<file path="config.mk">
export PLATFORM = asap7
export DESIGN_NAME = alu_issue_ctrl
export DESIGN_NICKNAME = d
export VERILOG_FILES = /design/src/rtl/alu_issue_ctrl.sv
export SDC_FILE = /design/constraint.sdc
export NUM_CORES = 1
export LEC_CHECK = 0
export BUFFER_PORTS_ARGS = -buffer_cell BUFx2_ASAP7_75t_R
export CORE_MARGIN = 3
export CORE_UTILIZATION = 50
export CORNER = TC
export DETAILED_ROUTE_END_ITERATION = 8
export GPL_ROUTABILITY_DRIVEN = 0
export PLACE_DENSITY = 0.7
export SLEW_MARGIN = 20
export SYNTH_ARGS = -nofsm -noshare
export SYNTH_HDL_FRONTEND = slang
export SYNTH_SLANG_ARGS = --single-unit
</file>
<file path="constraint.sdc">
# times in ps, capacitances in fF
create_clock -name clk -period 340 [get_ports clk]
set_input_delay 0 -clock clk [delete_from_list [all_inputs] [get_ports clk]]
set_output_delay 0 -clock clk [all_outputs]
set_load 0.5 [all_outputs]
</file>
<file path="src/rtl/alu_issue_ctrl.sv">
// alu_issue_ctrl
// ----------------
// Fetch/decode/issue sequencer that drives a 20-bit combinational ALU from
// the initiator side. Instructions are fetched over a req/ack port. Each
// instruction is decoded against an 8x20 register file. ALU opcode and
// operands are presented for one EXEC cycle, and the ALU outputs are sampled
// at the end of that cycle. Results or flags are written back in WB.
//
// Ports
//   clk, rst_n           clock, synchronous active-low reset
//   start                leave IDLE/HALTED and begin fetching
//   imem_req/addr        fetch request and address (PC)
//   imem_ack/rdata       fetch accept and instruction word (same cycle)
//   alu_op/a/b/cin       ALU opcode, operands and carry-in (zero op outside EXEC)
//   alu_result/cout/z/n  ALU outputs, sampled at the closing edge of EXEC
//   flag_z/n/c           architectural flags
//   busy, halted, err    status (err is sticky until restart)
//   dbg_sel/dbg_data     combinational register file peek

module alu_issue_ctrl #(
  parameter logic [19:0] PC_RESET = 20'h00000
) (
  input  logic        clk,
  input  logic        rst_n,
  input  logic        start,
  output logic        imem_req,
  output logic [19:0] imem_addr,
  input  logic        imem_ack,
  input  logic [19:0] imem_rdata,
  output logic [19:0] alu_op,
  output logic [19:0] alu_a,
  output logic [19:0] alu_b,
  output logic        alu_cin,
  input  logic [19:0] alu_result,
  input  logic        alu_cout,
  input  logic        alu_z,
  input  logic        alu_n,
  output logic        flag_z,
  output logic        flag_n,
  output logic        flag_c,
  output logic        busy,
  output logic        halted,
  output logic        err,
  input  logic [2:0]  dbg_sel,
  output logic [19:0] dbg_data
);

  typedef enum logic [2:0] {
    ST_IDLE, ST_FETCH, ST_DECODE, ST_EXEC, ST_WB, ST_WB1, ST_WB2, ST_HALTED
  } state_t;

  localparam logic [4:0] OP_SWAP = 5'd8;
  localparam logic [4:0] OP_ADDC = 5'd12;
  localparam logic [4:0] OP_SUBC = 5'd14;
  localparam logic [4:0] OP_EQ   = 5'd15;
  localparam logic [4:0] OP_LET  = 5'd19;
  localparam logic [4:0] OP_LDI  = 5'd20;
  localparam logic [4:0] OP_HALT = 5'd31;

  // Op index to ALU opcode code; indices outside 0..19 never reach EXEC.
  function automatic logic [19:0] op_code(input logic [4:0] idx);
    logic [19:0] code;
    case (idx)
      5'd0:    code = 20'h000A1;
      5'd1:    code = 20'h000C9;
      5'd2:    code = 20'h000B5;
      5'd3:    code = 20'h000DD;
      5'd4:    code = 20'h000F1;
      5'd5:    code = 20'h00105;
      5'd6:    code = 20'h00119;
      5'd7:    code = 20'h0012D;
      5'd8:    code = 20'h00011;
      5'd9:    code = 20'h00141;
      5'd10:   code = 20'h00155;
      5'd11:   code = 20'h00169;
      5'd12:   code = 20'h0017D;
      5'd13:   code = 20'h00191;
      5'd14:   code = 20'h001A5;
      5'd15:   code = 20'h001B9;
      5'd16:   code = 20'h001CD;
      5'd17:   code = 20'h001E1;
      5'd18:   code = 20'h001F5;
      5'd19:   code = 20'h00209;
      default: code = 20'h00000;
    endcase
    return code;
  endfunction

  state_t      state_reg;
  logic [19:0] pc_reg;
  logic [19:0] instr_reg;
  logic        imem_req_reg;
  logic [19:0] alu_op_reg;
  logic [19:0] alu_a_reg;
  logic [19:0] alu_b_reg;
  logic        alu_cin_reg;
  logic [19:0] res_reg;
  logic        res_cout_reg;
  logic        res_z_reg;
  logic        res_n_reg;
  logic        flag_z_reg;
  logic        flag_n_reg;
  logic        flag_c_reg;
  logic        busy_reg;
  logic        halted_reg;
  logic        err_reg;

  logic [19:0] regs [0:7];

  logic [4:0]  op_idx;
  logic [2:0]  rd;
  logic [2:0]  ra;
  logic [2:0]  rb;
  logic [11:0] imm;

  assign op_idx = instr_reg[19:15];
  assign rd     = instr_reg[14:12];
  assign ra     = instr_reg[11:9];
  assign rb     = instr_reg[8:6];
  assign imm    = instr_reg[11:0];

  // Register file write port, active only in the writeback states.
  // SWAP reuses the operands latched in DECODE (alu_a/alu_b hold regs[ra]
  // and regs[rb]), so the ALU result never feeds a swap.
  logic        wb_en;
  logic [2:0]  wb_addr;
  logic [19:0] wb_data;

  always_comb begin
    wb_en   = 1'b0;
    wb_addr = rd;
    wb_data = res_reg;
    case (state_reg)
      ST_WB: begin
        if (op_idx == OP_LDI) begin
          wb_en   = 1'b1;
          wb_data = {8'h00, imm};
        end else if ((op_idx < OP_SWAP) || ((op_idx > OP_SWAP) && (op_idx <= OP_SUBC))) begin
          wb_en = 1'b1;
        end
      end
      ST_WB1: begin
        wb_en   = 1'b1;
        wb_addr = ra;
        wb_data = alu_b_reg;
      end
      ST_WB2: begin
        wb_en   = 1'b1;
        wb_addr = rb;
        wb_data = alu_a_reg;
      end
      default: ;
    endcase
  end

  genvar gi;
  generate
    for (gi = 0; gi < 8; gi++) begin : g_regfile
      always_ff @(posedge clk) begin
        if (!rst_n) begin
          regs[gi] <= 20'h00000;
        end else if (wb_en && (wb_addr == 3'(gi))) begin
          regs[gi] <= wb_data;
        end
      end
    end
  endgenerate

  always_ff @(posedge clk) begin
    if (!rst_n) begin
      state_reg    <= ST_IDLE;
      pc_reg       <= PC_RESET;
      instr_reg    <= 20'h00000;
      imem_req_reg <= 1'b0;
      alu_op_reg   <= 20'h00000;
      alu_a_reg    <= 20'h00000;
      alu_b_reg    <= 20'h00000;
      alu_cin_reg  <= 1'b0;
      res_reg      <= 20'h00000;
      res_cout_reg <= 1'b0;
      res_z_reg    <= 1'b0;
      res_n_reg    <= 1'b0;
      flag_z_reg   <= 1'b0;
      flag_n_reg   <= 1'b0;
      flag_c_reg   <= 1'b0;
      busy_reg     <= 1'b0;
      halted_reg   <= 1'b0;
      err_reg      <= 1'b0;
    end else begin
      case (state_reg)
        ST_IDLE: begin
          if (start) begin
            state_reg <= ST_FETCH;
            busy_reg  <= 1'b1;
          end
        end

        // Request goes up one cycle after entering FETCH and stays up with
        // a stable address until acknowledged.
        ST_FETCH: begin
          if (!imem_req_reg) begin
            imem_req_reg <= 1'b1;
          end else if (imem_ack) begin
            instr_reg    <= imem_rdata;
            pc_reg       <= pc_reg + 20'd1;
            imem_req_reg <= 1'b0;
            state_reg    <= ST_DECODE;
          end
        end

        ST_DECODE: begin
          alu_a_reg <= regs[ra];
          alu_b_reg <= regs[rb];
          if (op_idx == OP_LDI) begin
            state_reg <= ST_WB;
          end else if (op_idx == OP_HALT) begin
            state_reg  <= ST_HALTED;
            busy_reg   <= 1'b0;
            halted_reg <= 1'b1;
          end else if (op_idx > OP_LDI) begin
            state_reg  <= ST_HALTED;
            busy_reg   <= 1'b0;
            halted_reg <= 1'b1;
            err_reg    <= 1'b1;
          end else begin
            state_reg   <= ST_EXEC;
            alu_op_reg  <= op_code(op_idx);
            alu_cin_reg <= flag_c_reg;
          end
        end

        ST_EXEC: begin
          res_reg      <= alu_result;
          res_cout_reg <= alu_cout;
          res_z_reg    <= alu_z;
          res_n_reg    <= alu_n;
          alu_op_reg   <= 20'h00000;
          state_reg    <= (op_idx == OP_SWAP) ? ST_WB1 : ST_WB;
        end

        ST_WB: begin
          if ((op_idx == OP_ADDC) || (op_idx == OP_SUBC)) begin
            flag_c_reg <= res_cout_reg;
          end
          if ((op_idx >= OP_EQ) && (op_idx <= OP_LET)) begin
            flag_z_reg <= res_z_reg;
            flag_n_reg <= res_n_reg;
          end
          state_reg <= ST_FETCH;
        end

        ST_WB1: state_reg <= ST_WB2;

        ST_WB2: state_reg <= ST_FETCH;

        ST_HALTED: begin
          if (start) begin
            err_reg    <= 1'b0;
            halted_reg <= 1'b0;
            busy_reg   <= 1'b1;
            pc_reg     <= PC_RESET;
            state_reg  <= ST_FETCH;
          end
        end

        default: state_reg <= ST_IDLE;
      endcase
    end
  end

  assign imem_req  = imem_req_reg;
  assign imem_addr = pc_reg;
  assign alu_op    = alu_op_reg;
  assign alu_a     = alu_a_reg;
  assign alu_b     = alu_b_reg;
  assign alu_cin   = alu_cin_reg;
  assign flag_z    = flag_z_reg;
  assign flag_n    = flag_n_reg;
  assign flag_c    = flag_c_reg;
  assign busy      = busy_reg;
  assign halted    = halted_reg;
  assign err       = err_reg;
  assign dbg_data  = regs[dbg_sel];

endmodule

</file>
After elaboration in Yosys (flattened, before gate mapping)
Memory sizes are Yosys's and may differ from the RTL's. A register that Yosys moved wholly into a read port is not among the register bits.
Cells that the tools add are included.
- register bits: 94
- memory bits (writable): 160
- ROM bits: 288
- input bits: 50
- output and inout bits: 108
- logic and storage cells: 169
- memories kept: 2
- $add $sub $neg: 1
- order comparisons: 6
- eq/ne operators: 28
- muxes and demuxes: 72
- bitwise logic cells: 11
- reductions and logical operators: 33
- memory list (name ; words ; bits a word ; rd ports ; clocked after Yosys merged registers in ; wr ports ; RTL line ; RTL):
    (no name shown) ; 32 ; 9 ; 1 ; 1 ; 0 ; 63 ; case (idx)
    regs ; 8 ; 20 ; 3 ; 2 ; 8 ; 108 ; logic [19:0] regs [0:7];
- operators by type and width (cell ; number):
    20-bit 2-to-1 mux ; 15
    20-bit case mux with 2 select lines ; 2
    20-bit case mux with 3 select lines ; 1
    1-bit 2-to-1 mux ; 40
    3-bit equality test (second input constant) ; 8
    20-bit by 1-bit adder with 20-bit output (second input constant) ; 1
    4-bit AND reduction ; 5
    3-bit 2-to-1 mux ; 6
    3-bit case mux with 6 select lines ; 1
    5-bit by 4-bit equality test with 1-bit output (second input constant) ; 3
    2-bit != test (second input constant) ; 7
    3-bit by 2-bit equality test with 1-bit output (second input constant) ; 4
    5-bit equality test (second input constant) ; 2
    1-bit logical AND ; 10
    5-bit 2-to-1 mux ; 2
    1-bit OR ; 8
    1-bit case mux with 2 select lines ; 4
    2-bit nonzero test ; 4
    3-bit by 1-bit equality test with 1-bit output (second input constant) ; 2
    3-bit logical NOT ; 2
    3-bit case mux with 2 select lines ; 1
    3-bit AND reduction ; 2
    2-bit OR reduction ; 3
    5-bit by 4-bit >= comparator with 1-bit output (second input constant) ; 1
    other kinds (12) ; 17

Logic depth before layout (Yosys ltp)
- depth in word-level cells: 11
- depth in mapped cells: 10
- depth with buffers taken out: 7

Worst setup path before layout
Ideal clock, no wire load.
- path kind: flip-flop to flip-flop
- start: register instr_reg[18]
- end: memory regs[3][0]
- library setup time: 21.1 ps
- arrival: 298.5 ps
- data required time: 318.9 ps
- setup slack: 20.3 ps
- stages on the path, launching flop included: 9
- buffers on the path: 2
- period minus slack after synthesis: 319.7 ps
- cell sequence: DFFHQNx1 -> INVx1 -> OR5x1 -> OR3x1 -> BUFx2 -> OA222x2 -> OA21x2 -> BUFx2 -> OAI22x1
- RTL lines (item ; RTL line ; RTL):
    start: declaration ; 91 ; logic [19:0] instr_reg;
    start signal: assignment ; 204 ; instr_reg <= imem_rdata;
    end: declaration ; 108 ;

==> summary.md <==
| Metric | Value |
|---|---|
| Status | `complete, but fails checks` |
| Post-synthesis sequential area ratio | `0.343` |
| Hold path depth | `6` |
| Leading area contributor after synthesis | `DFFHQNx1` |
| Adder-cell share of the synthesized area | `0.000529` |
| Syn_area_per_cell | `0.123 um2` |
| GRT Util Overall | `0.100` |
| Largest family of logic cells by synthesized area | `compound AO/OA/AOI/OAI gates` |
| GRT overflow | `0` |
| Critical Path Stages | `9` |
| Pins over their slew limit | `0` |
| Pwr dens | `around 8400 nW/um2` |
| Int Pwr | `roughly 1700 uW` |
| Syn Std Cell Area | `248 um2` |
| Multi-input gate area | `~140 um2` |
| Yosys Warn Count | `1` |
| Crit-path cells | `BUFx3 -> NOR2x2 -> OR3x2 -> NAND2x2 -> NAND2x1 -> BUFx3 -> OR5x1 -> BUFx6f -> OAI22x1` |
| Final setup fails | `2` |
| Number of global-route vias before repair | `18100` |
| Vias per cell | `about 8.5` |
| Die Ht | `about 28 um` |
| Most frequent cells after synthesis | `314 x NAND2x1, 292 x DFFHQNx1, 267 x OA211x2` |
| Largest net degree at the start of global routing | `63` |
| Sw Share | `0.277` |
| Final-layout fill cell count | `around 2400` |
| Die area | `799 um2` |
| Synth top area share | `0.343` |
| Area grow syn2layout | `12.1%` |
| # diodes | `0` |
| Post-route minimum period | `~340 ps` |
| FF-to-FF setup slack | `-0.06 ps` |
| Failing checks | `negative setup slack` |
| PortBufs | `around 150` |
| Clock Sinks | `between 200 and 300` |
| Power share of the clock group | `0.317` |
| CP max-delay cell | `DFFHQNx1` |
| Drt drc | `0` |
| Max reg flops | `160` |
| CP max FO | `9` |
| Via count | `between 20000 and 25000` |
| Post-synthesis xor/xnor area fraction | `0.00859` |
| Crit path capture type | `flip-flop` |
| Clock slew at reported path FFs | `about 17 ps` |
| Setup ws final | `-0.0563 ps` |
| CP Data Required Time | `just over 400 ps` |
| NumNets Final | `2304` |
| Starting density of the core | `0.511` |
| Leak Pwr | `0.286 uW` |
| Kind of critical path | `reg -> reg` |
| CP dominant cell by count | `BUFx3` |
| Biggest register | `regs` |
| Simple-gate share of the synthesized area | `0.222` |
| R2R Path End | `regs[2][15]` |
| Psw | `~650 uW` |
| Reported max-cap violation count | `0` |
| DP Worst Slack | `-0.648 ps` |
| Share of layout cells above drive strength 1 | `0.382` |
| Critical Path Start | `state_reg[0]` |
| Detail-routed net length per standard cell | `roughly 2.9 um` |
| First-pass GRT wire length | `a little over 10 mm` |
| Num rows | `~80` |
| Synth async-reset ratio | `0` |
| FMAX | `approximately 2.9 GHz` |
| I/O Pins | `about 160` |
| FF-to-FF Start | `state_reg[0]` |
| Register area | `roughly 85 um2` |
| CP Buf/Inv Count | `3` |
| Placed cell areas | `between 200 and 300 um2` |
| Clock skew | `7.64 ps` |
| CP endpoint | `regs[2][15]` |
| Count of cell types in the netlist | `44` |
| HPWL Detailed | `a little under 5 mm` |
| Detailed Route Iter0 Violations | `around 540` |
| Hold Vio Cnt, Final | `0` |
| CP Data Arrival Time | `around 400 ps` |
| Worst hold path type | `in -> reg` |
| Register share of total power | `0.476` |
| Comb pwr share | `0.207` |
| Die Wd | `roughly 28 um` |
| Max incr delay on CP | `about 66 ps` |
| Post-synthesis register bit count | `292` |
| Num CTS Buffers | `17` |
| Startpoint Class | `flip-flop` |
| Ranking of synthesized cells by area | `DFFHQNx1 34%, OA211x2 13%, NAND2x1 11%` |
| Family with the most delay on the worst path | `simple AND/OR/NAND/NOR gates` |
| Drt pass-1 iters | `5` |
| Post-route ant nets | `0` |
| Most common cell in the netlist | `NAND2x1` |
| Final period util | `1.00` |
| Slew @ Worst Pin | `182 ps` |
| Worst-Skew Late Latency | `87 ps` |
| Final Cell Area | `approximately 280 um2` |
| Core footprint | `roughly 490 um2` |
| Worst reg2reg path depth | `9` |
| Compound-Gate Fraction of Synth Area | `0.313` |
| CTS tree | `built` |
| Synthesized instance count | `2012` |
| Final WL | `7.03 mm` |
| Synth Flop Type | `DFFHQNx1` |
| RSZ-0062 raised after global routing | `yes` |
| Clock buffer depth | `3` |
| VDD IR max | `4220 uV` |
| Root buffer cell | `BUFx8` |
| H-tree lvl count | `1` |
| Max-Slew Margin vs Limit | `0.432` |
-- logic make-up (layout without fill, tap and decap cells) --
logic type,Yosys count,count (layout)
compound gates,641,641
flops,292,292
simple gates,616,616
other cells,1,11
xor+xnor,13,13
buf+inv,448,690
fa+ha+maj,1,1
-- stage by stage --
step | TNS (ps) | hold slack [ps] | cells | util | total power, uW
after floorplan | 0 | 15.1 | 2022 | - | 1500
after global placement | 0 | 35.3 | 2225 | 0.532 | 1590
after global routing | -255 | 2.60 | 2426 | 0.573 | 2390
final | -0.0778 | 5.17 | 2426 | 0.573 | 2350
after CTS | 0 | 1.79 | 2422 | 0.572 | 2340
after detailed placement | -2.98 | 35.3 | 2225 | 0.532 | 1590
-- power by group through the flow --
| stage | Combinational (uW) | Sequential (uW) | Clock (uW) |
|---|---|---|---|
| after floorplan | 355 | 1140 | 0 |
| after global placement | 438 | 1150 | 0 |
| after detailed placement | 442 | 1150 | 0 |
| after CTS | 479 | 1120 | 746 |
| after global routing | 505 | 1120 | 773 |
| final | 485 | 1120 | 745 |
-- how the worst min path moves through the flow --
stage / slack, ps / to / startpoint
floorplan: 15 / state_reg[2] / start
global placement: 35 / instr_reg[6] / imem_rdata[6]
detailed placement: 35 / instr_reg[9] / imem_rdata[9]
CTS: 2 / flip-flop / imem_rdata[15]
global route: 3 / flip-flop / imem_rdata[15]
finish: 5 / flip-flop / imem_rdata[15]
-- worst reg2reg max path: stages, from the launching register on --
cell and delay [ps]:
DFFHQNx1 66, BUFx3 27, NOR2x2 11, OR3x2 46, NAND2x2 21, NAND2x1 17, BUFx3 27, OR5x1 58
BUFx6f 28, OAI22x1 21
-- cell usage in the layout (no fill, tap or decap), types with 42 or more instances in the layout --
| cell type | instances |
|---|---|
| OR3x1 | 121 |
| BUFx3 | 76 |
| OA211x2 | 267 |
| INVx1 | 228 |
| OAI22x1 | 121 |
| NAND2x1 | 314 |
| OA21x2 | 42 |
| BUFx2 | 312 |
| AO21x1 | 98 |
| AO32x1 | 42 |
| DFFHQNx1 | 290 |
| AND3x1 | 63 |
-- final cells by class --
class,instances,area share
Clock buffer,24,0.0220
Clock inverter,5,0.00247
Inverter,233,0.0370
Multi-Input combinational cell,1271,0.486
Sequential cell,292,0.307
Tap cell,162,0.0170
Tie cell,11,0.00173
Timing Repair Buffer,428,0.128
-- layer usage --
layer	part of all wire	up-vias	wire, um	GRT usage
M1	-	7540	-	-
M2	0.32	11300	2270	0.209
M3	0.51	1589	3570	0.221
M4	0.12	212	877	0.0293
M5	0.043	2	304	0.0241
M6	0	0	0	0
M7	0	-	0	0
-- what timing repair did --
item / CTS / global route
endpoints found under the setup margin: 67 / 73
resized for setup: 0 / 3
setup buffers: 4 / 3
hold buffers: 164 / 1
hold endpoints to repair: 60 / 1
pin swaps: 3 / 3
Power figures use the tool's default switching activity.
